**config.mk**
```make
export PLATFORM = ihp-sg13g2
export DESIGN_NAME = mac_neuron_sequencer
export DESIGN_NICKNAME = d
export VERILOG_FILES = /design/src/rtl/mac_neuron_sequencer.sv
export SDC_FILE = /design/constraint.sdc
export NUM_CORES = 1
export LEC_CHECK = 0
export ABC_AREA = 0
export BUFFER_PORTS_ARGS = -buffer_cell sg13g2_buf_2
export CAP_MARGIN = 10
export CORE_ASPECT_RATIO = 0.5
export CORE_MARGIN = 25
export CORE_UTILIZATION = 50
export CTS_CLUSTER_SIZE = 5
export DETAILED_ROUTE_END_ITERATION = 12
export MAX_ROUTING_LAYER = Metal4
export PLACE_DENSITY = 0.82
export SLEW_MARGIN = 20
export SYNTH_ARGS = -nofsm -noshare
export SYNTH_HDL_FRONTEND = slang
export SYNTH_SLANG_ARGS = --single-unit
```
**constraint.sdc**
```tcl
create_clock -name clk -period 1.8 [get_ports clk]
set_clock_uncertainty 0.15 [all_clocks]
set_input_delay 0.09 -clock clk [delete_from_list [all_inputs] [get_ports clk]]
set_output_delay 0.09 -clock clk [all_outputs]
set_load 0.01 [all_outputs]
```
**src/rtl/mac_neuron_sequencer.sv**
```systemverilog
// Dot-product sequencer for one MAC slice: fetches N input/weight pairs from two RAMs,
// streams them into the MAC, waits out its latency and rescales the sum with saturation.
module mac_neuron_sequencer #(
  parameter int DATA_W      = 16,
  parameter int FRAC_W      = 8,
  parameter int ACC_W       = 40,
  parameter int ADDR_W      = 10,
  parameter int MAC_LATENCY = 4
) (
  input  logic              clk,
  input  logic              sclr,
  input  logic              start,
  input  logic [ADDR_W-1:0] len,
  input  logic [ADDR_W-1:0] x_base,
  input  logic [ADDR_W-1:0] w_base,
  output logic              busy,
  output logic              done,
  output logic [DATA_W-1:0] result,
  output logic              mem_en,
  output logic [ADDR_W-1:0] x_addr,
  output logic [ADDR_W-1:0] w_addr,
  input  logic [DATA_W-1:0] x_data,
  input  logic [DATA_W-1:0] w_data,
  output logic              mac_ce,
  output logic              mac_sclr,
  output logic              mac_bypass,
  output logic [DATA_W-1:0] mac_a,
  output logic [DATA_W-1:0] mac_b,
  input  logic [ACC_W-1:0]  mac_s
);

  localparam logic [1:0] S_IDLE  = 2'd0;
  localparam logic [1:0] S_FETCH = 2'd1;
  localparam logic [1:0] S_DRAIN = 2'd2;
  localparam logic [1:0] S_DONE  = 2'd3;
  localparam int DCNT_W = $clog2(MAC_LATENCY + 1);

  logic [1:0]        state;
  logic [ADDR_W-1:0] cnt;
  logic [DCNT_W-1:0] dcnt;
  logic              bypass_p0;

  // Arithmetic shift truncates toward -inf; out-of-range values clamp to the DATA_W limits.
  function automatic logic [DATA_W-1:0] sat_rescale(input logic signed [ACC_W-1:0] s);
    logic signed [ACC_W-1:0] t;
    logic signed [ACC_W-1:0] max_v;
    logic signed [ACC_W-1:0] min_v;
    t     = s >>> FRAC_W;
    max_v = {{(ACC_W-DATA_W+1){1'b0}}, {(DATA_W-1){1'b1}}};
    min_v = {{(ACC_W-DATA_W+1){1'b1}}, {(DATA_W-1){1'b0}}};
    if (t > max_v)
      return {1'b0, {(DATA_W-1){1'b1}}};
    else if (t < min_v)
      return {1'b1, {(DATA_W-1){1'b0}}};
    else
      return t[DATA_W-1:0];
  endfunction

  assign mac_sclr = sclr;
  assign mac_a    = mac_ce ? x_data : '0;
  assign mac_b    = mac_ce ? w_data : '0;

  always_ff @(posedge clk) begin
    if (sclr) begin
      state      <= S_IDLE;
      busy       <= 1'b0;
      done       <= 1'b0;
      result     <= '0;
      mem_en     <= 1'b0;
      x_addr     <= '0;
      w_addr     <= '0;
      mac_ce     <= 1'b0;
      mac_bypass <= 1'b0;
      bypass_p0  <= 1'b0;
      cnt        <= '0;
      dcnt       <= '0;
    end else begin
      done       <= 1'b0;
      // Stage p0 -> p1: RAM read cycle becomes the MAC term cycle.
      mac_ce     <= mem_en;
      mac_bypass <= bypass_p0;
      bypass_p0  <= 1'b0;
      case (state)
        S_IDLE: begin
          if (start) begin
            busy <= 1'b1;
            if (len == '0) begin
              result <= '0;
              done   <= 1'b1;
              state  <= S_DONE;
            end else begin
              state     <= S_FETCH;
              mem_en    <= 1'b1;
              x_addr    <= x_base;
              w_addr    <= w_base;
              cnt       <= len - 1'b1;
              bypass_p0 <= 1'b1;
            end
          end
        end
        S_FETCH: begin
          if (cnt == '0) begin
            mem_en <= 1'b0;
            dcnt   <= DCNT_W'(MAC_LATENCY);
            state  <= S_DRAIN;
          end else begin
            cnt    <= cnt - 1'b1;
            x_addr <= x_addr + 1'b1;
            w_addr <= w_addr + 1'b1;
          end
        end
        S_DRAIN: begin
          if (dcnt == '0) begin
            result <= sat_rescale($signed(mac_s));
            done   <= 1'b1;
            state  <= S_DONE;
          end else begin
            dcnt <= dcnt - 1'b1;
          end
        end
        S_DONE: begin
          busy  <= 1'b0;
          state <= S_IDLE;
        end
        default: state <= S_IDLE;
      endcase
    end
  end

endmodule

```
# Yosys cells after proc, flatten, opt, wreduce, memory -nomap -nowiden
# Cells that the tools add are included.
[totals] latchBits=0 mem_count=0 mem_bits_rw=0 elab_cells=85 input_bits=105 regBits=57 mem_bits_ro=0
[classes] eq_ne=10 mul=0 addsub=5 div_mod_pow=0 n_lt_le_gt_ge=2 muxes=39 n_reduce_logical=15 bitwise_logic=2 n_shift=0
[ops] op="$mux W16" n=7
[ops] op="$mux W10" n=9
[ops] op="$pmux W10 S2" n=3
[ops] op="$gt A32 B16 Y1 const B" n=1
[ops] op="$lt A32 B16 Y1 const B" n=1
[ops] op="$pmux W16 S2" n=1
[ops] op="$add A10 B1 Y10 const B" n=2
[ops] op="$logic_not A10 Y1" n=2
[ops] op="$sub A10 B1 Y10 const B" n=2
[ops] op="$ne A2 B2 Y1 const B" n=7
[ops] op="$reduce_and A4 Y1" n=3
[ops] op="$mux W1" n=8
[ops] op="$mux W2" n=4
[ops] op="$pmux W2 S4" n=1
[ops] op="$reduce_bool A2 Y1" n=4
[ops] op="$mux W3" n=2
[ops] op="$pmux W1 S2" n=3
[ops] op="$pmux W3 S2" n=1
[ops] op="$reduce_and A3 Y1" n=2
[ops] op="$eq A2 B2 Y1 const B" n=2
[ops] op="$logic_not A3 Y1" n=1
[ops] op="$reduce_or A3 Y1" n=1
[ops] op="$sub A3 B1 Y3 const B" n=1
[ops] op="$eq A2 B1 Y1 const B" n=1
[ops] op="other kinds (3)" n=4

# Depth between registers and ports, before layout
# Gate-level depths: netlist of run 1.
[logic_depth] ltp_word=5 ltp_mapped=10 ltp_nobuf=6

# Least setup slack after synthesis of run 1
# Ideal clock, no wire load.
[synth_path] path_kind="reg-to-reg" startpoint="register state[1]" endpoint="register cnt[8]" required_time_ns=1.526 stages_incl_launch_ff=9 arrival_ns=1.078 setup_slack_ns=0.448 cell_sequence="dfrbpq_1 -> nand2b_1 -> buf_2 -> mux2_1 -> buf_1 -> and3_1 -> mux2_1 -> a221oi_1 -> nor2_1"
[synth_between] elab_chain_len=3
[synth_rtl] element="start, declared" line="38" rtl="logic [1:0] state;"
[synth_rtl] element="start signal, assigned" line="65" rtl="state <= S_IDLE;"
[synth_rtl] element="start signal, assigned" line="90" rtl="state <= S_DONE;"
[synth_rtl] element="start signal, assigned" line="92" rtl="state <= S_FETCH;"
[synth_rtl] element="$eq A2 B1 Y1 / $logic_not A2 Y1 (equally long branches)" line="83" rtl="case (state)"
[synth_rtl] element="$ne A2 B2 Y1 (no source line) / $reduce_bool A2 Y1 (equally long branches)"
[synth_rtl] element="$reduce_and A4 Y1 (no source line)"
[synth_rtl] element="end signal, assigned" line="96" rtl="cnt <= len - 1'b1;"
[synth_rtl] element="end signal, assigned" line="107" rtl="cnt <= cnt - 1'b1;"
[synth_rtl] element="end, declared" line="39" rtl="logic [ADDR_W-1:0] cnt;"
# Parallel ways exist; a longest one is shown, timed or not.
# A chain may end at the register's enable or synchronous reset.

# Worst setup path in the final report of run 1
[layout_path] startpoint="input len[5]" endpoint="register cnt[1]"
[layout_between] elab_chain_len=3
[layout_rtl] element="start, declared" line="13" rtl="input logic [ADDR_W-1:0] len,"
[layout_rtl] element="$logic_not A10 Y1" line="87" rtl="if (len == '0) begin"
[layout_rtl] element="$ne A2 B2 Y1 (no source line)"
[layout_rtl] element="$reduce_and A4 Y1 (no source line)"
# Every way passes these cells.

==> results of run 1 <==
## flip-flops by register name (all words and copies together), names as in the netlist
register and cells:
state 2, result 16, mem_en 1, w_addr 10, bypass_p0 1, busy 1, dcnt 3, mac_ce 1
cnt 10, mac_bypass 1, done 1, x_addr 10
## worst max-delay path: stages
cell           delay [ns]
dlygate4sd3_1        0.36
buf_2                0.10
nor4_2               0.18
nand3_1              0.13
buf_1                0.13
nand2_2              0.04
buf_2                0.11
a21oi_1              0.05
a22oi_1              0.09
dlygate4sd3_1        0.39
a21oi_1              0.06
## repair_timing
item | 4_1_cts | 5_1_grt
setup endpoints to repair | 0 | 4
hold endpoints to repair | 50 | 0
resized for setup | 0 | 10
hold buffers | 47 | 0
## logic make-up (layout without fill, tap and decap cells)
logic type,count (synthesis),in the layout,share of synthesized area
AND/OR/NAND/NOR,208,208,0.272
AO/OA/AOI/OAI,149,149,0.212
flip-flops,57,57,0.411
buffers and inverters,51,302,0.0804
multiplexers,7,7,0.0190
XOR/XNOR,2,2,0.00428
other,1,57,0.00107
## metal layers
layer | GRT usage | wire length (um)
Metal5 | - | 0
Metal4 | 0.00171 | 630
Metal3 | 0.141 | 8450
Metal2 | 0.242 | 10900
## metrics by stage
stage	hold slack [ns]	power (uW)
final	0.0151	5710
after global routing	0.00914	6000
after CTS	0.00354	5690
after detailed placement	0.100	3760
after global placement	0.0983	3710
after floorplan	0.0624	3360
## how the worst max path moves through the flow
stage / from / endpoint / slack (ns) / cells after the start
after floorplan: state[1]$_SDFFE_PP0P_ / cnt[8]$_SDFFE_PP0P_ / 0.45 / 8
after global placement: cnt[5]$_SDFFE_PP0P_ / x_addr[8]$_SDFFE_PP0P_ / 0.24 / 7
after detailed placement: state[0]$_SDFFE_PP0P_ / x_addr[0]$_SDFFE_PP0P_ / 0.15 / 7
after CTS: len[5] / result[11]$_SDFFE_PP0P_ / 0.02 / 11
after global routing: len[5] / cnt[1]$_SDFFE_PP0P_ / 0.005 / 11
final: len[5] / cnt[1]$_SDFFE_PP0P_ / 0.08 / 11
## report_power, final
part / switching (uW) / total, uW / internal (uW)
Combinational: 889 / 1620 / 729
Clock: 497 / 1840 / 1340
Sequential: 181 / 2250 / 2070
Total: 1570 / 5710 / 4140
## cells in the final DEF, fill, tap and decap left out, types with 7 or more instances in the layout
cell type      count
buf_1             42
buf_2            178
nand2_1           38
dfrbpq_1          56
a22oi_1           14
o21ai_1           56
nand3_1           11
nor3_1            16
a21o_1            11
nor2_1            43
nor4_1            11
tiehi             57
a21oi_1           64
buf_16            16
and2_1            43
dlygate4sd3_1     47
nor2b_1           11
inv_1             18
nand4_1            7
## area by class of cell
| class | count | share of cell area |
|---|---|---|
| multi-input combinational | 366 | 0.339 |
| sequential | 57 | 0.274 |
| timing repair buffer | 267 | 0.263 |
| clock buffer | 17 | 0.0734 |
| tie | 57 | 0.0405 |
| inverter | 11 | 0.00587 |
| clock inverter | 7 | 0.00373 |
==> results.cfg, run 1 <==
[run_status]
outcome = complete, but fails checks
failed_checks = max-fanout violations

[grt]
grt_pass1_vias = 4340
grt_remaining_overflow = 0
grt_pass1_wl_um = 30100
grt_max_degree = 17
antenna_found_initial = 0
grt_usage = 0.129

[clock_network]
cts_root_buf = buf_8
cts_tree = built
postCtsSetupRepairBufs = 0
cts_max_level = 4
cts.sinks = 57
clockBufferDepth = 2
insertion_delay_ns = 0.30
cts_buffers = 17
clk_pin_slew_ns = 0.03

[finish]
syn_to_final_growth_pct = 50.3
diodes = 0
stdcell_count = 782
utilization = 0.783
fill_cells = 545
design_area_um2 = 10200
ff_latch_area_um2 = 2790
final_nets = 882
multi_input_area_um2 = 3470
drive_gt1_frac = 0.272

[detailed_routing]
postRouteAntennaNets = 0
first_pass_iters = 4
route.vias.total = 4348
routed_wl_um = 20000
avgViaCountPerCell = 5.56
routedWlPerCell_um = 25.5
drt-initial-drc-count = 313
drc = 0

[critical_path]
r2r_slack_ns = 0.10
reg2reg_to = result[11]$_SDFFE_PP0P_
cp-start-kind = input pin
rr_startpoint = state[1]$_SDFFE_PP0P_
path_class = input pin to register
arrival_ns = 1.74
critPathRequiredTime_ns = 1.81
crit_fanout = 7
end_kind = register
r2r_cells = 9

[power_and_ir_drop]
vdd_drop_max_v = 0.0148
p_leak_uw = 0.268
powerDensity_nw_per_um2 = 559

[floorplanning]
core_area_um2 = 13000
die_w_um = 215
num_io_pins = 179
dieArea_um2 = 28400
start_util = 0.521
die_h_um = 132
fp-row-count = 21
tapCellCount = 0

[worst_hold_path]
hold_path_depth = 5
holdCritPathClass = input pin to register
hp-start = len[3]
holdPathEnd = cnt[3]$_SDFFE_PP0P_

[place]
portBuffers = 170
hpwl_um = 14900
finalWeightedCongestion = 0.769
dp.cells = 711
dpl_cell_area_um2 = 8620
place_ws_ns = 0.149

[logic_synthesis]
syn_avg_cell_area_um2 = 14.3
synth_cells = 475
ys_warn_count = 1
seq_area_frac_synth = 0.411
synth_top_area_frac = 0.411
synthTopCellsByArea = dfrbpq_1 41%, a21oi_1 8.6%, o21ai_1 7.5%
ys_ff_latch = 57
yosysUniqueCellTypes = 33
synth_common_cells = 64 x a21oi_1, 57 x dfrbpq_1, 56 x o21ai_1
yosysMostFrequentCell = a21oi_1
yosysTopAreaCell = dfrbpq_1
ys.flop_type = dfrbpq_1
synth_area_um2 = 6790

[timing]
max_slew_margin = 0.855
period_share = 0.957
tightest_slew_ns = 0.363
fin_setup_tns_ns = 0
fin_ws_ns = 0.0780
fmax_ghz = 0.581
rsz0062_at_grt = false
drv_slew = 0
finalHoldViolCount = 0
final-setup-viol-count = 0
finalCriticalPeriod_ns = 1.72
drv_fanout = 1

[run]
max_cap_violations = 0
No activity file was read; power rests on OpenSTA's default activity.
==> inputs of run 2 (changes only) <==
--- a/config.mk
+++ b/config.mk
@@ -10,11 +10,11 @@
 export CAP_MARGIN = 10
 export CORE_ASPECT_RATIO = 0.5
 export CORE_MARGIN = 25
-export CORE_UTILIZATION = 50
+export CORE_UTILIZATION = 54
 export CTS_CLUSTER_SIZE = 5
 export DETAILED_ROUTE_END_ITERATION = 12
 export MAX_ROUTING_LAYER = Metal4
-export PLACE_DENSITY = 0.82
+export PLACE_DENSITY = 0.88
 export SLEW_MARGIN = 20
 export SYNTH_ARGS = -nofsm -noshare
 export SYNTH_HDL_FRONTEND = slang
==> constraint.sdc (replaced) <==
create_clock -name clk -period 2 [get_ports clk]
set_clock_uncertainty 0.15 [all_clocks]
set_input_delay 0.1 -clock clk [delete_from_list [all_inputs] [get_ports clk]]
set_output_delay 0.1 -clock clk [all_outputs]
set_load 0.01 [all_outputs]
==> run 2 against run 1 <==
Net effect: the flow still finishes with violations (max-fanout violations); hold slack better by 0.024 ns; critical path depth down 1; design area decreased by 0.87%; combinational power is 12% lower; critical path type unchanged; largest power group unchanged; highest routed layer unchanged.
==> results.cfg, run 2 (synthesized netlist as in run 1, its figures left out) <==
[detailed_routing]
route.vias.total = 4448
routed_wl_um = 20500
first_pass_iters = 5
routedWlPerCell_um = 26.5
avgViaCountPerCell = 5.75
postRouteAntennaNets = 0
drc = 0
drt-initial-drc-count = 453

[timing]
fmax_ghz = 0.529
whs_ns = 0.0396
finalCriticalPeriod_ns = 1.89
finalHoldViolCount = 0
fin_setup_tns_ns = 0
final-setup-viol-count = 0
rsz0062_at_grt = false
period_share = 0.944
drv_fanout = 1
tightest_slew_ns = 0.356
max_slew_margin = 0.858
drv_slew = 0

[worst_hold_path]
holdCritPathClass = input pin to register
hold_path_depth = 5
holdPathEnd = cnt[2]$_SDFFE_PP0P_
hp-start = len[2]

[clock_network]
cts_buffers = 17
cts_max_level = 4
cts.sinks = 57
clockBufferDepth = 2
postCtsSetupRepairBufs = 0
insertion_delay_ns = 0.30
clk_pin_slew_ns = 0.03
cts_root_buf = buf_8
cts_tree = built

[grt]
grt_pass1_wl_um = 30300
use_metal4 = 0.00289
top_usage_layer = Metal2
grt_usage = 0.140
antenna_found_initial = 0
grt_pass1_vias = 4315
grt_max_degree = 17
globalRoutemetal2Util = 0.271
gr-usage-metal3 = 0.145
grt_remaining_overflow = 0

[power_and_ir_drop]
vdd_drop_max_v = 0.00788
powerDensity_nw_per_um2 = 504
total_power_uw = 5100
p_leak_uw = 0.206

[finish]
drive_gt1_frac = 0.261
regMostFlops = result
layout_common_cells = 172 x buf_2, 64 x a21oi_1, 57 x dfrbpq_1, 57 x tiehi, 56 x o21ai_1
syn_to_final_growth_pct = 49.0
final_nets = 874
largest_reg_flops = 16
utilization = 0.848
fill_cells = 434
diodes = 0
final_common_cell = buf_2

[critical_path]
cp_top_family = buffers and inverters
cp-start-kind = input pin
arrival_ns = 1.91
cpPeakStageDelay_ns = 0.39
end_kind = register
r2r_slack_ns = 0.13
reg2reg_to = result[11]$_SDFFE_PP0P_
critPathRequiredTime_ns = 2.02
crit_chain = dlygate4sd3_1 -> buf_2 -> nor3_2 -> nand3_1 -> nor2b_1 -> nor2_2 -> buf_2 -> nand2_1 -> a21oi_1 -> dlygate4sd3_1
r2r_cells = 9
path_class = input pin to register
crit_fanout = 8
cp_num_buf_inv = 4
rr_startpoint = state[0]$_SDFFE_PP0P_
slowest_stage = dlygate4sd3_1

[place]
finalWeightedCongestion = 0.726
portBuffers = 170
hpwl_um = 14600

[floorplanning]
num_io_pins = 179
tapCellCount = 0
core_area_um2 = 11900
die_h_um = 129
start_util = 0.569
dieArea_um2 = 27000
fp-row-count = 20
die_w_um = 209

[run_status]
failed_checks = max-fanout violations
outcome = complete, but fails checks

[run]
max_cap_violations = 0
==> run 2: cell types whose count changed in the layout (fill, tap and decap cells not counted), moves of 2 or more <==
cell	delta
buf_1	-2
buf_2	-6
nor2b_1	+2
nor2b_2	-2
==> run 2: report_power, final <==
part | switching (uW) | internal, uW
Clock | 446 | 1200
Combinational | 803 | 626
Sequential | 161 | 1860
==> run 2: final cells by class <==
class	count	area, um^2	area share
Clock buffer	17	749	0.0741
Clock inverter	7	38.1	0.00377
Inverter	11	59.9	0.00592
Multi-Input combinational cell	366	3450	0.341
Sequential cell	57	2790	0.276
Tie cell	57	414	0.0409
Timing Repair Buffer	259	2620	0.259
==> run 2: how the worst max path moves through the flow <==
| stage | startpoint | to | slack [ns] | cells after the start |
|---|---|---|---|---|
| floorplan | state[1]$_SDFFE_PP0P_ | cnt[8]$_SDFFE_PP0P_ | 0.65 | 8 |
| global placement | cnt[5]$_SDFFE_PP0P_ | x_addr[1]$_SDFFE_PP0P_ | 0.33 | 7 |
| detailed placement | state[0]$_SDFFE_PP0P_ | result[3]$_SDFFE_PP0P_ | 0.27 | 8 |
| CTS | state[0]$_SDFFE_PP0P_ | result[11]$_SDFFE_PP0P_ | 0.13 | 9 |
| global route | len[0] | result[11]$_SDFFE_PP0P_ | 0.008 | 10 |
| finish | len[0] | result[11]$_SDFFE_PP0P_ | 0.11 | 10 |
==> run 2: routing by layer <==
metal,routed length (um),up-vias
Metal3,8390,181
Metal2,11100,2035
Metal1,-,2232
Metal5,0,-
Metal4,1030,0
==> run 2: worst min-delay path, cell delays in order <==
cell	delay (ns)
buf_2	0.07
nand2_1	0.05
mux2_1	0.11
o21ai_1	0.06
nor2b_1	0.07
==> run 2: per-stage QoR <==
stage | setup slack, ns | area, um^2 | instances
after floorplan | 0.648 | 7200 | 531
after global placement | 0.326 | 8560 | 703
after detailed placement | 0.267 | 8560 | 703
after CTS | 0.126 | 10100 | 774
after global routing | 0.00835 | 10100 | 774
final | 0.111 | 10100 | 774
==> run 2: what timing repair did <==
item                                    in CTS  in global routing
hold endpoints to repair                    48                  0
hold buffers                                47                  0
endpoints found under the setup margin       0                  1
resized for setup                            0                  1
